`config.mk`:
```
export PLATFORM = ihp-sg13g2
export DESIGN_NAME = seg7_scan_reader_flat
export DESIGN_NICKNAME = d
export VERILOG_FILES = /design/src/rtl/seg7_scan_reader_if.sv /design/src/rtl/seg7_scan_reader.sv /design/src/flat_wrapper.sv
export SDC_FILE = /design/constraint.sdc
export NUM_CORES = 1
export LEC_CHECK = 0
export ABC_CLOCK_PERIOD_IN_PS = 1600
export BUFFER_PORTS_ARGS = -buffer_cell sg13g2_buf_1
export CAP_MARGIN = 40
export CORE_MARGIN = 24
export CORE_UTILIZATION = 55
export CTS_CLUSTER_DIAMETER = 30
export DETAILED_ROUTE_END_ITERATION = 8
export GPL_ROUTABILITY_DRIVEN = 0
export GPL_TIMING_DRIVEN = 0
export PLACE_DENSITY = 0.78
export SLEW_MARGIN = 30
export SYNTH_ARGS = -nofsm -noshare
export SYNTH_HDL_FRONTEND = slang
export SYNTH_SLANG_ARGS = --single-unit
```
`constraint.sdc`:
```
create_clock -name clock -period 1.6 [get_ports clock]
set_input_delay 0.32 -clock clock [delete_from_list [all_inputs] [get_ports clock]]
set_output_delay 0.32 -clock clock [all_outputs]
set_load 0.03 [all_outputs]
```
`src/rtl/seg7_scan_reader_if.sv`:
```
// Bus bundle for seg7_scan_reader: display-side segment/strobe lines plus the frame handshake.
// The master modport drives the display lines and consumes frames; the slave is the reader.
interface seg7_scan_reader_if #(
    parameter int NUM_DIGITS = 4
);
    logic                    seg_a;
    logic                    seg_b;
    logic                    seg_c;
    logic                    seg_d;
    logic                    seg_e;
    logic                    seg_f;
    logic                    seg_g;
    logic [NUM_DIGITS-1:0]   dig_n;
    logic                    err_clear;
    logic                    out_ready;
    logic                    out_valid;
    logic [4*NUM_DIGITS-1:0] out_bcd;
    logic [NUM_DIGITS-1:0]   out_blank;
    logic [NUM_DIGITS-1:0]   out_invalid;
    logic                    err_invalid;
    logic                    err_overrun;

    modport master (
        output seg_a, seg_b, seg_c, seg_d, seg_e, seg_f, seg_g, dig_n, err_clear, out_ready,
        input  out_valid, out_bcd, out_blank, out_invalid, err_invalid, err_overrun
    );

    modport slave (
        input  seg_a, seg_b, seg_c, seg_d, seg_e, seg_f, seg_g, dig_n, err_clear, out_ready,
        output out_valid, out_bcd, out_blank, out_invalid, err_invalid, err_overrun
    );
endinterface

```
`src/rtl/seg7_scan_reader.sv`:
```
// Recovers BCD digits from a multiplexed common-anode 7-segment bus and emits whole frames.
// Define SEG7_SCAN_HEX_EN to also decode the hex glyphs A..F.
module seg7_scan_reader #(
    parameter int NUM_DIGITS    = 4,
    parameter int STABLE_CYCLES = 4
) (
    input  logic              clock,
    input  logic              reset,
    seg7_scan_reader_if.slave bus
);
    localparam int SW = 7 + NUM_DIGITS;
    localparam int CW = $clog2(STABLE_CYCLES);
    localparam logic [CW-1:0] CNT_MAX = CW'(STABLE_CYCLES - 1);

    typedef enum logic [0:0] {CAP_WAIT = 1'b0, CAP_HELD = 1'b1} cap_state_e;
    typedef enum logic [0:0] {OUT_EMPTY = 1'b0, OUT_FULL = 1'b1} out_state_e;

    // Result packing: {blank, invalid, value[3:0]}; segments are active-low, a is the MSB.
    function automatic logic [5:0] decode_seg(input logic [6:0] seg);
        logic [5:0] r;
        case (seg)
            7'b0000001: r = {2'b00, 4'h0};
            7'b1001111: r = {2'b00, 4'h1};
            7'b0010010: r = {2'b00, 4'h2};
            7'b0000110: r = {2'b00, 4'h3};
            7'b1001100: r = {2'b00, 4'h4};
            7'b0100100: r = {2'b00, 4'h5};
            7'b0100000: r = {2'b00, 4'h6};
            7'b0001111: r = {2'b00, 4'h7};
            7'b0000000: r = {2'b00, 4'h8};
            7'b0000100: r = {2'b00, 4'h9};
`ifdef SEG7_SCAN_HEX_EN
            7'b0001000: r = {2'b00, 4'hA};
            7'b1100000: r = {2'b00, 4'hB};
            7'b0110001: r = {2'b00, 4'hC};
            7'b1000010: r = {2'b00, 4'hD};
            7'b0110000: r = {2'b00, 4'hE};
            7'b0111000: r = {2'b00, 4'hF};
`endif
            7'b1111111: r = {2'b10, 4'h0};
            default:    r = {2'b01, 4'h0};
        endcase
        return r;
    endfunction

    logic [SW-1:0]           sample_q, sample_d, prev_q, prev_d;
    logic [CW-1:0]           cnt_q, cnt_d;
    cap_state_e              cap_state_q, cap_state_d;
    logic [NUM_DIGITS-1:0]   seen_q, seen_d;
    logic [4*NUM_DIGITS-1:0] dig_val_q, dig_val_d;
    logic [NUM_DIGITS-1:0]   dig_blank_q, dig_blank_d, dig_inv_q, dig_inv_d;
    out_state_e              out_state_q, out_state_d;
    logic [4*NUM_DIGITS-1:0] out_bcd_q, out_bcd_d;
    logic [NUM_DIGITS-1:0]   out_blank_q, out_blank_d, out_inv_q, out_inv_d;
    logic                    err_inv_q, err_inv_d, err_ovr_q, err_ovr_d;
    logic [6:0]              seg_s;
    logic [NUM_DIGITS-1:0]   strobe_s;
    logic [5:0]              dec_s;
    logic                    capture_s, ovr_evt_s;

    // Next-state logic: qualification, debounce, capture, frame assembly and output handshake.
    always_comb begin
        sample_d    = {bus.seg_a, bus.seg_b, bus.seg_c, bus.seg_d, bus.seg_e, bus.seg_f, bus.seg_g, bus.dig_n};
        prev_d      = sample_q;
        cnt_d       = cnt_q;
        cap_state_d = cap_state_q;
        seen_d      = seen_q;
        dig_val_d   = dig_val_q;
        dig_blank_d = dig_blank_q;
        dig_inv_d   = dig_inv_q;
        out_state_d = out_state_q;
        out_bcd_d   = out_bcd_q;
        out_blank_d = out_blank_q;
        out_inv_d   = out_inv_q;
        capture_s   = 1'b0;
        ovr_evt_s   = 1'b0;
        seg_s       = sample_q[SW-1:NUM_DIGITS];
        strobe_s    = sample_q[NUM_DIGITS-1:0];
        dec_s       = decode_seg(seg_s);

        // Any strobe or segment change restarts the debounce; HELD blocks a second capture.
        if (!$onehot(~strobe_s)) begin
            cnt_d       = '0;
            cap_state_d = CAP_WAIT;
        end else if (sample_q != prev_q) begin
            cnt_d       = '0;
            cap_state_d = CAP_WAIT;
        end else begin
            if (cnt_q == CNT_MAX) begin
                cnt_d = CNT_MAX;
            end else begin
                cnt_d = cnt_q + CW'(1);
            end
            if ((cap_state_q == CAP_WAIT) && (cnt_d == CNT_MAX)) begin
                capture_s   = 1'b1;
                cap_state_d = CAP_HELD;
            end else begin
                cap_state_d = cap_state_q;
            end
        end

        // A completed frame is loaded from the digit registers as they stood before this edge.
        if (&seen_q) begin
            seen_d = '0;
            if ((out_state_q == OUT_EMPTY) || bus.out_ready) begin
                out_bcd_d   = dig_val_q;
                out_blank_d = dig_blank_q;
                out_inv_d   = dig_inv_q;
                out_state_d = OUT_FULL;
            end else begin
                ovr_evt_s = 1'b1;
            end
        end else if ((out_state_q == OUT_FULL) && bus.out_ready) begin
            out_state_d = OUT_EMPTY;
        end else begin
            out_state_d = out_state_q;
        end

        for (int i = 0; i < NUM_DIGITS; i++) begin
            if (capture_s && !strobe_s[i]) begin
                dig_val_d[4*i +: 4] = dec_s[3:0];
                dig_blank_d[i]      = dec_s[5];
                dig_inv_d[i]        = dec_s[4];
                seen_d[i]           = 1'b1;
            end else begin
                dig_val_d[4*i +: 4] = dig_val_d[4*i +: 4];
            end
        end

        err_inv_d = (capture_s & dec_s[4]) | (err_inv_q & ~bus.err_clear);
        err_ovr_d = ovr_evt_s | (err_ovr_q & ~bus.err_clear);
    end

    // State and output registers with synchronous reset.
    always_ff @(posedge clock) begin
        if (reset) begin
            sample_q    <= '0;
            prev_q      <= '0;
            cnt_q       <= '0;
            cap_state_q <= CAP_WAIT;
            seen_q      <= '0;
            dig_val_q   <= '0;
            dig_blank_q <= '0;
            dig_inv_q   <= '0;
            out_state_q <= OUT_EMPTY;
            out_bcd_q   <= '0;
            out_blank_q <= '0;
            out_inv_q   <= '0;
            err_inv_q   <= 1'b0;
            err_ovr_q   <= 1'b0;
        end else begin
            sample_q    <= sample_d;
            prev_q      <= prev_d;
            cnt_q       <= cnt_d;
            cap_state_q <= cap_state_d;
            seen_q      <= seen_d;
            dig_val_q   <= dig_val_d;
            dig_blank_q <= dig_blank_d;
            dig_inv_q   <= dig_inv_d;
            out_state_q <= out_state_d;
            out_bcd_q   <= out_bcd_d;
            out_blank_q <= out_blank_d;
            out_inv_q   <= out_inv_d;
            err_inv_q   <= err_inv_d;
            err_ovr_q   <= err_ovr_d;
        end
    end

    assign bus.out_valid   = (out_state_q == OUT_FULL);
    assign bus.out_bcd     = out_bcd_q;
    assign bus.out_blank   = out_blank_q;
    assign bus.out_invalid = out_inv_q;
    assign bus.err_invalid = err_inv_q;
    assign bus.err_overrun = err_ovr_q;
endmodule

```
`src/flat_wrapper.sv`:
```
// flat-port wrapper written by rule: the top's interface ports become plain ports
module seg7_scan_reader_flat 
#(
    parameter int NUM_DIGITS    = 4,
    parameter int STABLE_CYCLES = 4
)
  (clock, reset, bus_seg_a, bus_seg_b, bus_seg_c, bus_seg_d, bus_seg_e, bus_seg_f, bus_seg_g, bus_dig_n, bus_err_clear, bus_out_ready, bus_out_valid, bus_out_bcd, bus_out_blank, bus_out_invalid, bus_err_invalid, bus_err_overrun);
  seg7_scan_reader_if #(.NUM_DIGITS(NUM_DIGITS)) bus_i ();
  input  logic clock;
  input  logic reset;
  input wire logic [$bits(bus_i.seg_a)-1:0] bus_seg_a;
  input wire logic [$bits(bus_i.seg_b)-1:0] bus_seg_b;
  input wire logic [$bits(bus_i.seg_c)-1:0] bus_seg_c;
  input wire logic [$bits(bus_i.seg_d)-1:0] bus_seg_d;
  input wire logic [$bits(bus_i.seg_e)-1:0] bus_seg_e;
  input wire logic [$bits(bus_i.seg_f)-1:0] bus_seg_f;
  input wire logic [$bits(bus_i.seg_g)-1:0] bus_seg_g;
  input wire logic [$bits(bus_i.dig_n)-1:0] bus_dig_n;
  input wire logic [$bits(bus_i.err_clear)-1:0] bus_err_clear;
  input wire logic [$bits(bus_i.out_ready)-1:0] bus_out_ready;
  output wire logic [$bits(bus_i.out_valid)-1:0] bus_out_valid;
  output wire logic [$bits(bus_i.out_bcd)-1:0] bus_out_bcd;
  output wire logic [$bits(bus_i.out_blank)-1:0] bus_out_blank;
  output wire logic [$bits(bus_i.out_invalid)-1:0] bus_out_invalid;
  output wire logic [$bits(bus_i.err_invalid)-1:0] bus_err_invalid;
  output wire logic [$bits(bus_i.err_overrun)-1:0] bus_err_overrun;
  assign bus_i.seg_a = bus_seg_a;
  assign bus_i.seg_b = bus_seg_b;
  assign bus_i.seg_c = bus_seg_c;
  assign bus_i.seg_d = bus_seg_d;
  assign bus_i.seg_e = bus_seg_e;
  assign bus_i.seg_f = bus_seg_f;
  assign bus_i.seg_g = bus_seg_g;
  assign bus_i.dig_n = bus_dig_n;
  assign bus_i.err_clear = bus_err_clear;
  assign bus_i.out_ready = bus_out_ready;
  assign bus_out_valid = bus_i.out_valid;
  assign bus_out_bcd = bus_i.out_bcd;
  assign bus_out_blank = bus_i.out_blank;
  assign bus_out_invalid = bus_i.out_invalid;
  assign bus_err_invalid = bus_i.err_invalid;
  assign bus_err_overrun = bus_i.err_overrun;
  seg7_scan_reader #(.NUM_DIGITS(NUM_DIGITS), .STABLE_CYCLES(STABLE_CYCLES)) u_core (.clock(clock), .reset(reset), .bus(bus_i));
endmodule
```
# [Yosys cells after proc, flatten, opt, wreduce, memory -nomap -nowiden]
# Index checks and enable logic that the tools add are counted.
[totals] regBits=80 inputBits=15 output_inout_bits=27 elab_cells=93
[op_classes] addsub=4 n_eq_ne=15 n_mux=17 n_bitwise=10 n_reduce_logical=21
[ops] cell="$pmux 6 s11" count=1
[ops] cell="$eq 7x7->1 const B" count=3
[ops] cell="$eq 7x3->1 const B" count=2
[ops] cell="$eq 7x6->1 const B" count=2
[ops] cell="$mux 1" count=12
[ops] cell="$ne 11x11->1" count=1
[ops] cell="$reduce_bool 2->1" count=5
[ops] cell="$eq 7x1->1 const B" count=1
[ops] cell="$eq 7x4->1 const B" count=1
[ops] cell="$eq 7x5->1 const B" count=1
[ops] cell="$logic_not 7->1" count=1
[ops] cell="$logic_and 1x1->1" count=6
[ops] cell="$mux 2" count=3
[ops] cell="$reduce_and 5->1" count=1
[ops] cell="$add 1x1->2" count=2
[ops] cell="$eq 2x2->1 const B" count=2
[ops] cell="$logic_not 1->1" count=4
[ops] cell="$mux 4" count=1
[ops] cell="$not 1->1" count=4
[ops] cell="$not 4->4" count=1
[ops] cell="$reduce_and 4->1" count=1
[ops] cell="$add 3x3->3" count=1
[ops] cell="$and 1x1->1" count=3
[ops] cell="$eq 3x1->1 const B" count=1
[ops] cell="6 further kinds" count=7

# [Longest topological paths before layout]
# Gate-level depths: netlist of the first run.
[depth] word_depth=12 mapped_depth=7 depth_no_buf=5

# [Worst setup path before layout of the first run]
# No wires, ideal clock.
[synth_path] path_type="flip-flop to flip-flop" startpoint="register u_core.sample_q[6], in the netlist u_core.prev_d[6]" endpoint="register u_core.dig_val_q[9]" setup_time_ps=122 arrival_time_ps=1171 required_time_ps=1478 slack_ps=307 path_stages_with_launch=6 path_buffers=0 period_less_slack_ps=1293 cell_sequence="dfrbpq_1 -> xnor2_1 -> nand4_1 -> or4_1 -> nor4_1 -> mux2_1"
[synth_between] elab_chain_cells=4 elab_cells_between_ends=16 cone_classes="eq/ne: 11; mux: 3; reduce/logical: 2"
[synth_lines] item="start: declaration" line="seg7_scan_reader.sv:46" rtl="logic [SW-1:0] sample_q, sample_d, prev_q, prev_d;"
[synth_lines] item="start signal: assignment" line="seg7_scan_reader.sv:152" rtl="sample_q <= sample_d;"
[synth_lines] item="$ne 11x11->1" line="seg7_scan_reader.sv:85" rtl="end else if (sample_q != prev_q) begin"
[synth_lines] item="$mux 1" line="seg7_scan_reader.sv:85"
[synth_lines] item="$mux 1" line="seg7_scan_reader.sv:82" rtl="if (!$onehot(~strobe_s)) begin"
[synth_lines] item="$logic_and 1x1->1" line="seg7_scan_reader.sv:120" rtl="if (capture_s && !strobe_s[i]) begin"
[synth_lines] item="end signal: assignment" line="seg7_scan_reader.sv:157" rtl="dig_val_q <= dig_val_d;"
[synth_lines] item="end: declaration" line="seg7_scan_reader.sv:50" rtl="logic [4*NUM_DIGITS-1:0] dig_val_q, dig_val_d;"
# Parallel ways exist; a longest one is shown, timed or not.
# A chain may end at the register's enable or synchronous reset.

# [Worst setup path in the final report of the first run]
[layout_path] startpoint="register u_core.sample_q[9], in the netlist u_core.prev_d[9]" endpoint="register u_core.dig_val_q[11]"
# Same word-level chain as after synthesis.

==> results of run 1 <==
-- per-stage QoR --
step / instance area (µm²) / std cells / setup TNS (ns) / worst slack, ns / utilization [%]
floorplan: 7250 / 440 / 0 / 0.307 / -
global placement: 7550 / 481 / 0 / 0.0782 / 64.9
detailed placement: 7680 / 499 / -0.501 / -0.0963 / 66.0
CTS: 8100 / 518 / 0 / 0.0234 / 69.7
global route: 8140 / 520 / -0.0274 / -0.0122 / 70.0
finish: 8140 / 520 / 0 / 0.0812 / 70.0
-- what timing repair did --
item,in CTS,in global routing
hold buffers,0,0
setup endpoints to repair,10,26
resized for setup,3,9
pin swaps,1,5
setup buffers,2,2
-- cell usage in the layout (no fill, tap or decap) --
cell,netlist,routed
nor4_2,1,2
buf_4,0,4
xor2_1,2,2
a21oi_1,36,36
buf_8,4,20
tiehi,1,80
nand3b_1,1,1
buf_2,0,6
a21o_1,1,1
or4_1,1,1
nor4_1,4,3
and2_1,7,7
nor2_1,14,14
or2_1,2,2
nand2b_1,9,9
o21ai_1,5,5
nand3_1,2,2
nand2_1,58,58
nor2b_2,1,1
mux2_1,24,24
inv_1,9,9
a22oi_1,1,1
nor2b_1,44,44
dfrbpq_1,80,80
buf_1,19,73
xnor2_1,10,10
nor3_1,10,10
and4_1,1,1
nand4_1,14,14
-- report_power, final --
group	internal [µW]	switching (µW)	total [µW]
Clock	752	481	1230
Sequential	2730	12.1	2740
Combinational	60.0	99.3	159
Total	3540	593	4130
-- final cells by class --
| cell class | instances | area, µm² |
|---|---|---|
| Sequential cell | 80 | 3920 |
| Fill cell | 547 | 3490 |
| Multi-Input combinational cell | 248 | 2480 |
| Tie cell | 80 | 581 |
| Timing Repair Buffer | 63 | 474 |
| Clock buffer | 17 | 392 |
| Buffer | 23 | 249 |
| Inverter | 9 | 49.0 |
-- worst max-delay path, cell delays in order, from the launching register on --
cell	delay (ns)
dfrbpq_1	0.19
buf_8	0.07
buf_2	0.11
xnor2_1	0.12
nand4_1	0.18
nor4_2	0.23
buf_1	0.12
nand4_1	0.11
buf_2	0.13
mux2_1	0.13
-- worst max-delay path by stage --
stage | endpoint | slack [ns] | depth (start not counted)
6_report | u_core.dig_val_q[11] | 0.08 | 9
3_3_place_gp | u_core.dig_blank_q[2] | 0.08 | 5
2_1_floorplan | u_core.dig_val_q[9] | 0.31 | 5
3_5_place_dp | u_core.dig_val_q[9] | -0.1 | 7
4_1_cts | u_core.dig_val_q[12] | 0.02 | 8
5_1_grt | u_core.dig_blank_q[2] | -0.01 | 9
-- sequential cells by signal, summed over array words and instances, names as in the netlist --
signal	count
u_core.bus.out_bcd	16
u_core.dig_val_q	16
u_core.prev_d	11
u_core.prev_q	11
u_core.bus.out_blank	4
u_core.bus.out_invalid	4
u_core.dig_blank_q	4
u_core.dig_inv_q	4
u_core.seen_q	4
u_core.cnt_q	2
u_core.bus.err_invalid	1
u_core.bus.err_overrun	1
u_core.bus.out_valid	1
u_core.cap_state_q	1
-- cell families (layout without fill, tap and decap cells) --
kind of cell	Yosys count	in the layout	synth area share, %
AOI/OAI and AO/OA	43	43	5.92
xor gates and xnor gates	12	12	2.61
buffers and inverters	32	112	4.21
DFF	80	80	58.7
muxes	24	24	6.52
other	1	80	0.109
and+or+nand+nor	169	169	22.0
-- routing by layer --
layer | part of all wire [%] | vias to the layer above | GRT usage, % | wire (µm)
Metal5 | 0.36 | - | 0 | 40
Metal3 | 41 | 49 | 9.81 | 4610
Metal1 | - | 1503 | - | -
Metal2 | 55 | 1130 | 17.0 | 6100
Metal4 | 3.2 | 4 | 0.167 | 360
==> metrics, run 1 <==
result of the run finished, violations left; violations in the final reports fanout limit; cell types with the largest area share after synthesis dfrbpq_1 (59%), mux2_1 (6.5%), nand2_1 (6.3%), nor2b_1 (6.0%), a21oi_1 (4.9%); Syn-to-layout area delta 22.0%; count of antenna-violating nets left after detailed routing 0; port bufs 41; worst setup path category flip-flop to flip-flop; Ant. Diodes 0; combined area of all synthesized cells about 6700 µm²; worst path arrival time about 1.7 ns; largest net degree at the start of global routing 17; clock buffers created by TritonCTS 17; iteration-0 DRC count of the detailed router roughly 190; DRC violations left 0; clock tree root driver cell buf_4; most common flop cell mapped by yosys dfrbpq_1; Total Die Area ~25000 µm²; list of most frequent post-synthesis cells dfrbpq_1 (80), nand2_1 (58), nor2b_1 (44); area inside the core boundary ~12000 µm²; CTS tree built; highest ir drop seen on vdd 6160 µV; setup slack of the most critical reg-to-reg path ~0.081 ns; worst hold path stage count 2; share of Yosys cell area claimed by the top area cell type around three fifths; max-fanout violation count 1; worst skew pair latency around 0.33 ns; number of setup violations in the final report 0; Hold Path Origin bus_seg_a; Critical Path Start u_core.prev_d[9]; sinks on the clock net 80; Clock H-tree levels 4; highest attainable clock frequency 658 MHz; reg-to-reg endpoint u_core.dig_val_q[11]; Period minus WS final ~1.5 ns; number of pins exceeding their max-slew limit in the final report 0; per-instance average area after synthesis 18.5 µm²; overall die height between 150 and 200 µm; period utilization a little over nine tenths; number of tap instances 0; DR pass1 iterations 4; post-synth top area cell dfrbpq_1; clock-pin slew of the registers on the worst-case setup and hold paths 0.03 ns; CTS Buffer Depth 2; number of nets in the final layout roughly 540; maximum net fanout on the critical path 8; global-route wire length before repair around 18000 µm; worst clock skew 0.00464 ns; Design Power about 4100 µW; count leader, synth dfrbpq_1; hold_ws around 0.13 ns; final hold violation count 0; GRT Overall Usage around 6.5%; detailed placement HPWL slightly below 9000 µm; share of the yosys chip area belonging to registers between 50 and 60%; worst-margin pin slew around 0.5 ns; warnings from Yosys 1; initial antenna violation count 0; detailed-route vias per instance between 5 and 6; starting utilization of the core area a little under three fifths; cell row count 28; endpoint with the worst hold slack u_core.prev_d[10]; total length of routed wires approximately 11000 µm; Critical Path RT ~1.8 ns; fraction of final layout cells with drive strength greater than 1 under 10%; FF+latch count, synth 80; Die Wd between 150 and 200 µm; vias after detailed routing about 2700; Critical Path Source Type flip-flop; instance count of the mapped netlist about 360; headroom to the max-slew limit between 70% and 80%; Leak between 0.2 and 0.3 µW; via count of the first global-routing pass ~2800; power per unit of standard cell area ~510 nW/µm²; Critical Path End Type flip-flop; max-capacitance violation count 0; worst min-delay path category input pin to flip-flop; final global-route overflow total 0; number of top-level pins 42; final routed wire length divided by cell count approximately 21 µm; reg2reg path depth 9; beginning of the worst register-to-register path u_core.prev_d[9]; number of unique standard cell types used by synthesis 27
Power figures use the tool's default switching activity.
==> run 2, diff against run 1 <==
BUFFER_PORTS_ARGS = -buffer_cell sg13g2_buf_2   (was -buffer_cell sg13g2_buf_1)
==> run 2 against run 1 <==
  * Sequential power hardly changed
  * The flow still finishes with violations (fanout limit)
  * Worst setup slack worse by 0.0081 ns
  * Clock power hardly changed
  * Clock skew is 0.0014 ns lower
  * Critical path type unchanged
  * Count of clock-buffer cells in the layout stayed put
  * Worst hold slack better by 0.0062 ns
  * Wire length is 2.2% higher
  * Combinational power is 3% higher
  * Cell area is 0.96% higher
  * Total power is 0.15% higher
==> metrics, run 2 (same netlist as run 1, synthesis figures left out) <==
area inside the core boundary 11600 µm² (unchanged); uppermost routed layer Metal5; final global-route overflow total 0 (unchanged); setup slack after placement -0.103 ns (-0.00626 ns); placed cells 499 (unchanged); fraction of final layout cells with drive strength greater than 1 14.0% (+7.7 points); unrepaired setup endpoints after global routing no; worst clock skew 0.00325 ns (-0.00139 ns); clock-pin slew of the registers on the worst-case setup and hold paths 0.03 ns (about the same); sinks on the clock net 80 (unchanged); largest net degree at the start of global routing 17 (unchanged); DR pass1 iterations 4 (unchanged); reg2reg path depth 7 (-2); Die Wd 158 µm (unchanged); worst path arrival time 1.74 ns (about the same); worst hold path stage count 2 (unchanged); port bufs 41 (unchanged); most frequent cells in the layout dfrbpq_1 (80), tiehi (80), nand2_1 (58); global-route wire length before repair 18500 µm (+3.6%); cell row count 28 (unchanged); number of setup violations in the final report 0 (unchanged); final routed wire length divided by cell count 21.8 µm (+2.2%); starting utilization of the core area 57.4% (unchanged); Syn-to-layout area delta 23.1%; number of hold buffers added after cts 0 (unchanged); period utilization 95.4% (+0.51 points); final non-filler cell total 520 (unchanged); vias after detailed routing 2825 (+5.2%); worst-margin pin slew 0.468 ns (-0.0345 ns); worst min-delay path category input pin to flip-flop; number of tap instances 0 (unchanged); clock tree root driver cell buf_4; wire length the detailed router placed on Metal2 6130 µm (+0.39%); total length of routed wires 11400 µm (+2.2%); overall die height 158 µm (unchanged); iteration-0 DRC count of the detailed router 198 (+5.9%); Period minus WS final 1.53 ns (+0.00813 ns); worst skew pair latency 0.33 ns (about the same); final cell utilization of the core 70.7% (+0.67 points); Critical Path RT 1.81 ns (about the same); headroom to the max-slew limit 81.3% (+1.4 points); power per unit of standard cell area 503 nW/µm² (-0.80%); Metal3 WL 4780 µm (+3.6%); initial antenna violation count 0 (unchanged); via count of the first global-routing pass 2944 (+5.0%); DRC violations left 0 (unchanged); worst setup path category flip-flop to flip-flop; Ant. Diodes 0 (unchanged); Critical Path End Type flip-flop; Total Die Area 25000 µm² (unchanged); max-capacitance violation count 0 (unchanged); detailed placement HPWL 8890 µm (+0.66%); violations in the final reports fanout limit; detailed-route vias per instance 5.43 (+5.2%); highest ir drop seen on vdd 4810 µV (-22%); count of antenna-violating nets left after detailed routing 0 (unchanged); number of top-level pins 42 (unchanged); result of the run finished, violations left; GRT Overall Usage 6.67% (+0.13 points); clock buffers created by TritonCTS 17 (unchanged); number of nets in the final layout 537 (unchanged); final hold violation count 0 (unchanged); Critical Path Source Type flip-flop; Leak 0.254 µW (-1.3%); routed length on Metal4 430 µm (+19%); CTS Buffer Depth 2 (unchanged); number of pins exceeding their max-slew limit in the final report 0 (unchanged); maximum net fanout on the critical path 8 (unchanged); CTS tree built; final setup slack of the worst path 0.0730 ns (-0.00813 ns); Clock H-tree levels 4 (unchanged); highest attainable clock frequency 655 MHz (-0.53%); max-fanout violation count 1 (unchanged)
-- run 2: changes by cell type in the layout (fill, tap and decap cells not counted) --
cell   previous run  this run
buf_4             4         5
buf_1            73        33
buf_2             6        45
-- run 2: through the flow --
stage               power [µW]  instance area, µm²  hold slack, ns  setup TNS (ns)
floorplan                 2870                7250           0.271               0
global route              4280                8220           0.106               0
finish                    4140                8220           0.139               0
global placement          2910                7620           0.280               0
CTS                       4160                8180           0.122               0
detailed placement        2920                7750           0.288          -0.497
-- run 2: path summary, 6_finish.rpt --
kind,end,start,slack (ns)
max reg2reg,u_core.dig_val_q[9],u_core.prev_d[9],0.07
min reg2reg,u_core.bus.out_bcd[5],u_core.dig_val_q[5],0.29
max,u_core.dig_val_q[9],u_core.prev_d[9],0.07
min,u_core.prev_d[7],bus_seg_d,0.14
-- run 2: area by class of cell --
class                           count  area (µm²)
Tie cell                           80         581
Multi-Input combinational cell    248        2480
Clock buffer                       17         392
Fill cell                         556        3410
Timing Repair Buffer               63         552
Sequential cell                    80        3920
Inverter                            9        49.0
Buffer                             23         249
-- run 2: repair_timing --
item                                    4_1_cts  5_1_grt
setup buffers                                 1        3
gates resized for setup                       3        8
pin swaps                                     1        6
endpoints found under the setup margin       15       26
hold endpoints to repair                      0        0
-- run 2: per-layer routing --
| layer | up-vias | global-route usage [%] |
|---|---|---|
| Metal5 | - | 0 |
| Metal3 | 72 | 9.84 |
| Metal4 | 3 | 0.130 |
| Metal2 | 1241 | 17.6 |
| Metal1 | 1509 | - |
-- run 2: worst max-delay path, stage by stage (launching register included) --
cell      delay [ns]
dfrbpq_1        0.19
buf_8           0.07
buf_2           0.11
xnor2_1         0.12
nand4_1         0.19
or4_1           0.28
nor4_2          0.23
mux2_1          0.21
-- run 2: report_power, final --
part	switching (µW)	internal (µW)
clock	482	752
sequential	12.2	2730
combinational	99.6	64.4
==> run 3, diff against run 2 <==
ABC_CLOCK_PERIOD_IN_PS = 1540   (was 1600)
clock period = 1.54 ns   (was 1.6 ns; I/O delays follow)
==> run 3 against run 2 <==
  * The flow still finishes with violations (fanout limit)
  * Utilization increased by 0.34 points
  * Total power is 4.0% higher
  * Count of clock-buffer cells in the layout unchanged
  * First-iteration DRC count is 4.5% lower
  * Cell area increased by 0.49%
  * Die area stayed put
  * Cell count increased by 0.38%
  * Wire length is 1.8% higher
  * Combinational power increased by 6%
==> metrics, run 3 (same netlist as run 1, synthesis figures left out) <==
# fillers 558 (+0.36%); total length of routed wires 11600 µm (+1.8%); Critical Path End Type flip-flop; number of pins exceeding their max-slew limit in the final report 0 (unchanged); period utilization 97.0% (+1.6 points); worst clock skew 0.00337 ns (+0.000121 ns); largest net degree at the start of global routing 17 (unchanged); Syn-to-layout area delta 23.7%; clock tree root driver cell buf_4; highest ir drop seen on vdd 5090 µV (+5.7%); Clock H-tree levels 4 (unchanged); violations in the final reports fanout limit; vias after detailed routing 2838 (+0.46%); final hold violation count 0 (unchanged); count of antenna-violating nets left after detailed routing 0 (unchanged); setup slack after placement -0.163 ns (-0.0600 ns); delay of the slowest cell on the worst path 0.27 ns (about the same); Critical Path RT 1.75 ns (-0.06 ns); max-capacitance violation count 0 (unchanged); wire length the detailed router placed on Metal2 6400 µm (+4.4%); final global-route overflow total 0 (unchanged); Leak 0.252 µW (-1.0%); worst hold path stage count 2 (unchanged); Metal3 track utilization from global routing 9.88% (+0.043 points); Design Power 4310 µW (+4.0%); Die Wd 158 µm (unchanged); clock-pin slew of the registers on the worst-case setup and hold paths 0.03 ns (about the same); Top Usage Layer GRT Metal2; global-route wire length before repair 18600 µm (+0.24%); worst path arrival time 1.71 ns (-0.03 ns); CTS tree built; number of nets in the final layout 539 (+0.37%); number of setup violations in the final report 0 (unchanged); Total Die Area 25000 µm² (unchanged); detailed placement HPWL 8890 µm (unchanged); via count of the first global-routing pass 2950 (+0.20%); beginning of the worst register-to-register path u_core.prev_d[10]; DR pass1 iterations 4 (unchanged); Ant. Diodes 0 (unchanged); initial antenna violation count 0 (unchanged); routed length on Metal4 360 µm (-16%); final setup slack of the worst path 0.0462 ns (-0.0269 ns); final routed wire length divided by cell count 22.1 µm (+1.4%); sinks on the clock net 80 (unchanged); worst skew pair latency 0.33 ns (about the same); Metal4 demand-to-capacity share in global routing 0.167% (+0.037 points); cell row count 28 (unchanged); max-fanout violation count 1 (unchanged); headroom to the max-slew limit 82.3% (+1.0 points); detailed-route vias per instance 5.44 (about the same); iteration-0 DRC count of the detailed router 189 (-4.5%); number of hold buffers added after cts 0 (unchanged); setup slack of the most critical reg-to-reg path 0.05 ns (-0.03 ns); most frequent cell on the critical path buf_2; crit path capture u_core.dig_val_q[9]; number of top-level pins 42 (unchanged); maximum net fanout on the critical path 8 (unchanged); most frequent cells in the layout dfrbpq_1 (80), tiehi (80), nand2_1 (58); power per unit of standard cell area 521 nW/µm² (+3.5%); CTS Buffer Depth 2 (unchanged); number of tap instances 0 (unchanged); starting utilization of the core area 57.4% (unchanged); Critical Path Start u_core.prev_d[10]; DRC violations left 0 (unchanged); GRT Overall Usage 6.70% (+0.032 points); GRT Metal2 Usage 17.7% (+0.056 points); clock buffers created by TritonCTS 17 (unchanged); Metal3 WL 4790 µm (+0.15%); reg-to-reg endpoint u_core.dig_val_q[9]; port bufs 41 (unchanged); worst-margin pin slew 0.443 ns (-0.0253 ns); highest attainable clock frequency 669 MHz (+2.2%); overall die height 158 µm (unchanged); area inside the core boundary 11600 µm² (unchanged); result of the run finished, violations left; slowest cell on the critical path or4_1; Period minus WS final 1.49 ns (-0.0331 ns); reg2reg path depth 8 (+1); Critical Path Source Type flip-flop; fraction of final layout cells with drive strength greater than 1 14.6% (+0.52 points); cell-by-cell listing of the critical path buf_8 > buf_2 > xnor2_1 > nand4_1 > or4_1 > nor4_2 > buf_2 > mux2_1; worst min-delay path category input pin to flip-flop; worst setup path category flip-flop to flip-flop
-- run 3: cell count changes in the layout (fill, tap and decap cells not counted), sizes merged --
cell,delta
buf,+2
-- run 3: area by class of cell --
class / instances / area (µm²) / area share (%)
clock buffer: 17 / 392 / 4.74
buffer: 23 / 254 / 3.07
sequential: 80 / 3920 / 47.4
inverter: 9 / 49.0 / 0.593
tie: 80 / 581 / 7.03
timing repair buffer: 65 / 568 / 6.87
multi-input combinational: 248 / 2500 / 30.3
-- run 3: how the worst min path moves through the flow --
stage	from	endpoint	slack, ns
finish	bus_seg_b	u_core.prev_d[9]	0.13
floorplan	u_core.dig_val_q[0]	u_core.bus.out_bcd[0]	0.27
global placement	u_core.cnt_q[0]	u_core.cnt_q[1]	0.28
detailed placement	u_core.dig_val_q[8]	u_core.bus.out_bcd[8]	0.29
CTS	bus_seg_b	u_core.prev_d[9]	0.11
global route	bus_seg_g	u_core.prev_d[4]	0.09
-- run 3: what timing repair did --
action | in CTS | in global routing
endpoints found under the hold margin | 0 | 0
resized for setup | 6 | 8
endpoints found under the setup margin | 23 | 30
setup buffers | 3 | 3
pin swaps | 6 | 6
-- run 3: per-stage QoR --
stage	instances	setup TNS [ns]	util (%)	hold slack (ns)	cell area, µm²
2_1_floorplan	440	0	-	0.271	7250
3_3_place_gp	481	0	65.5	0.280	7620
3_5_place_dp	499	-1.43	66.7	0.288	7750
4_1_cts	519	0	70.4	0.110	8200
5_1_grt	522	-0.0427	71.0	0.0941	8260
6_report	522	0	71.0	0.126	8260
-- run 3: report_power, final --
group,total [µW],switching [µW],internal (µW)
combinational,174,107,67.6
clock,1280,503,782
sequential,2850,12.8,2840
total,4310,622,3680
-- run 3: critical path: cells and delay by family, from the launching register on --
kind | cells | cell delay (ns)
xor gates and xnor gates | 1 | 0.13
buffers and inverters | 3 | 0.31
DFF | 1 | 0.19
muxes | 1 | 0.16
and+or+nand+nor | 3 | 0.56
-- run 3: routing by layer --
| metal | part of all wire, % | vias to the layer above |
|---|---|---|
| Metal4 | 3.1 | 3 |
| Metal5 | 0.16 | - |
| Metal1 | - | 1511 |
| Metal3 | 41 | 73 |
| Metal2 | 55 | 1251 |
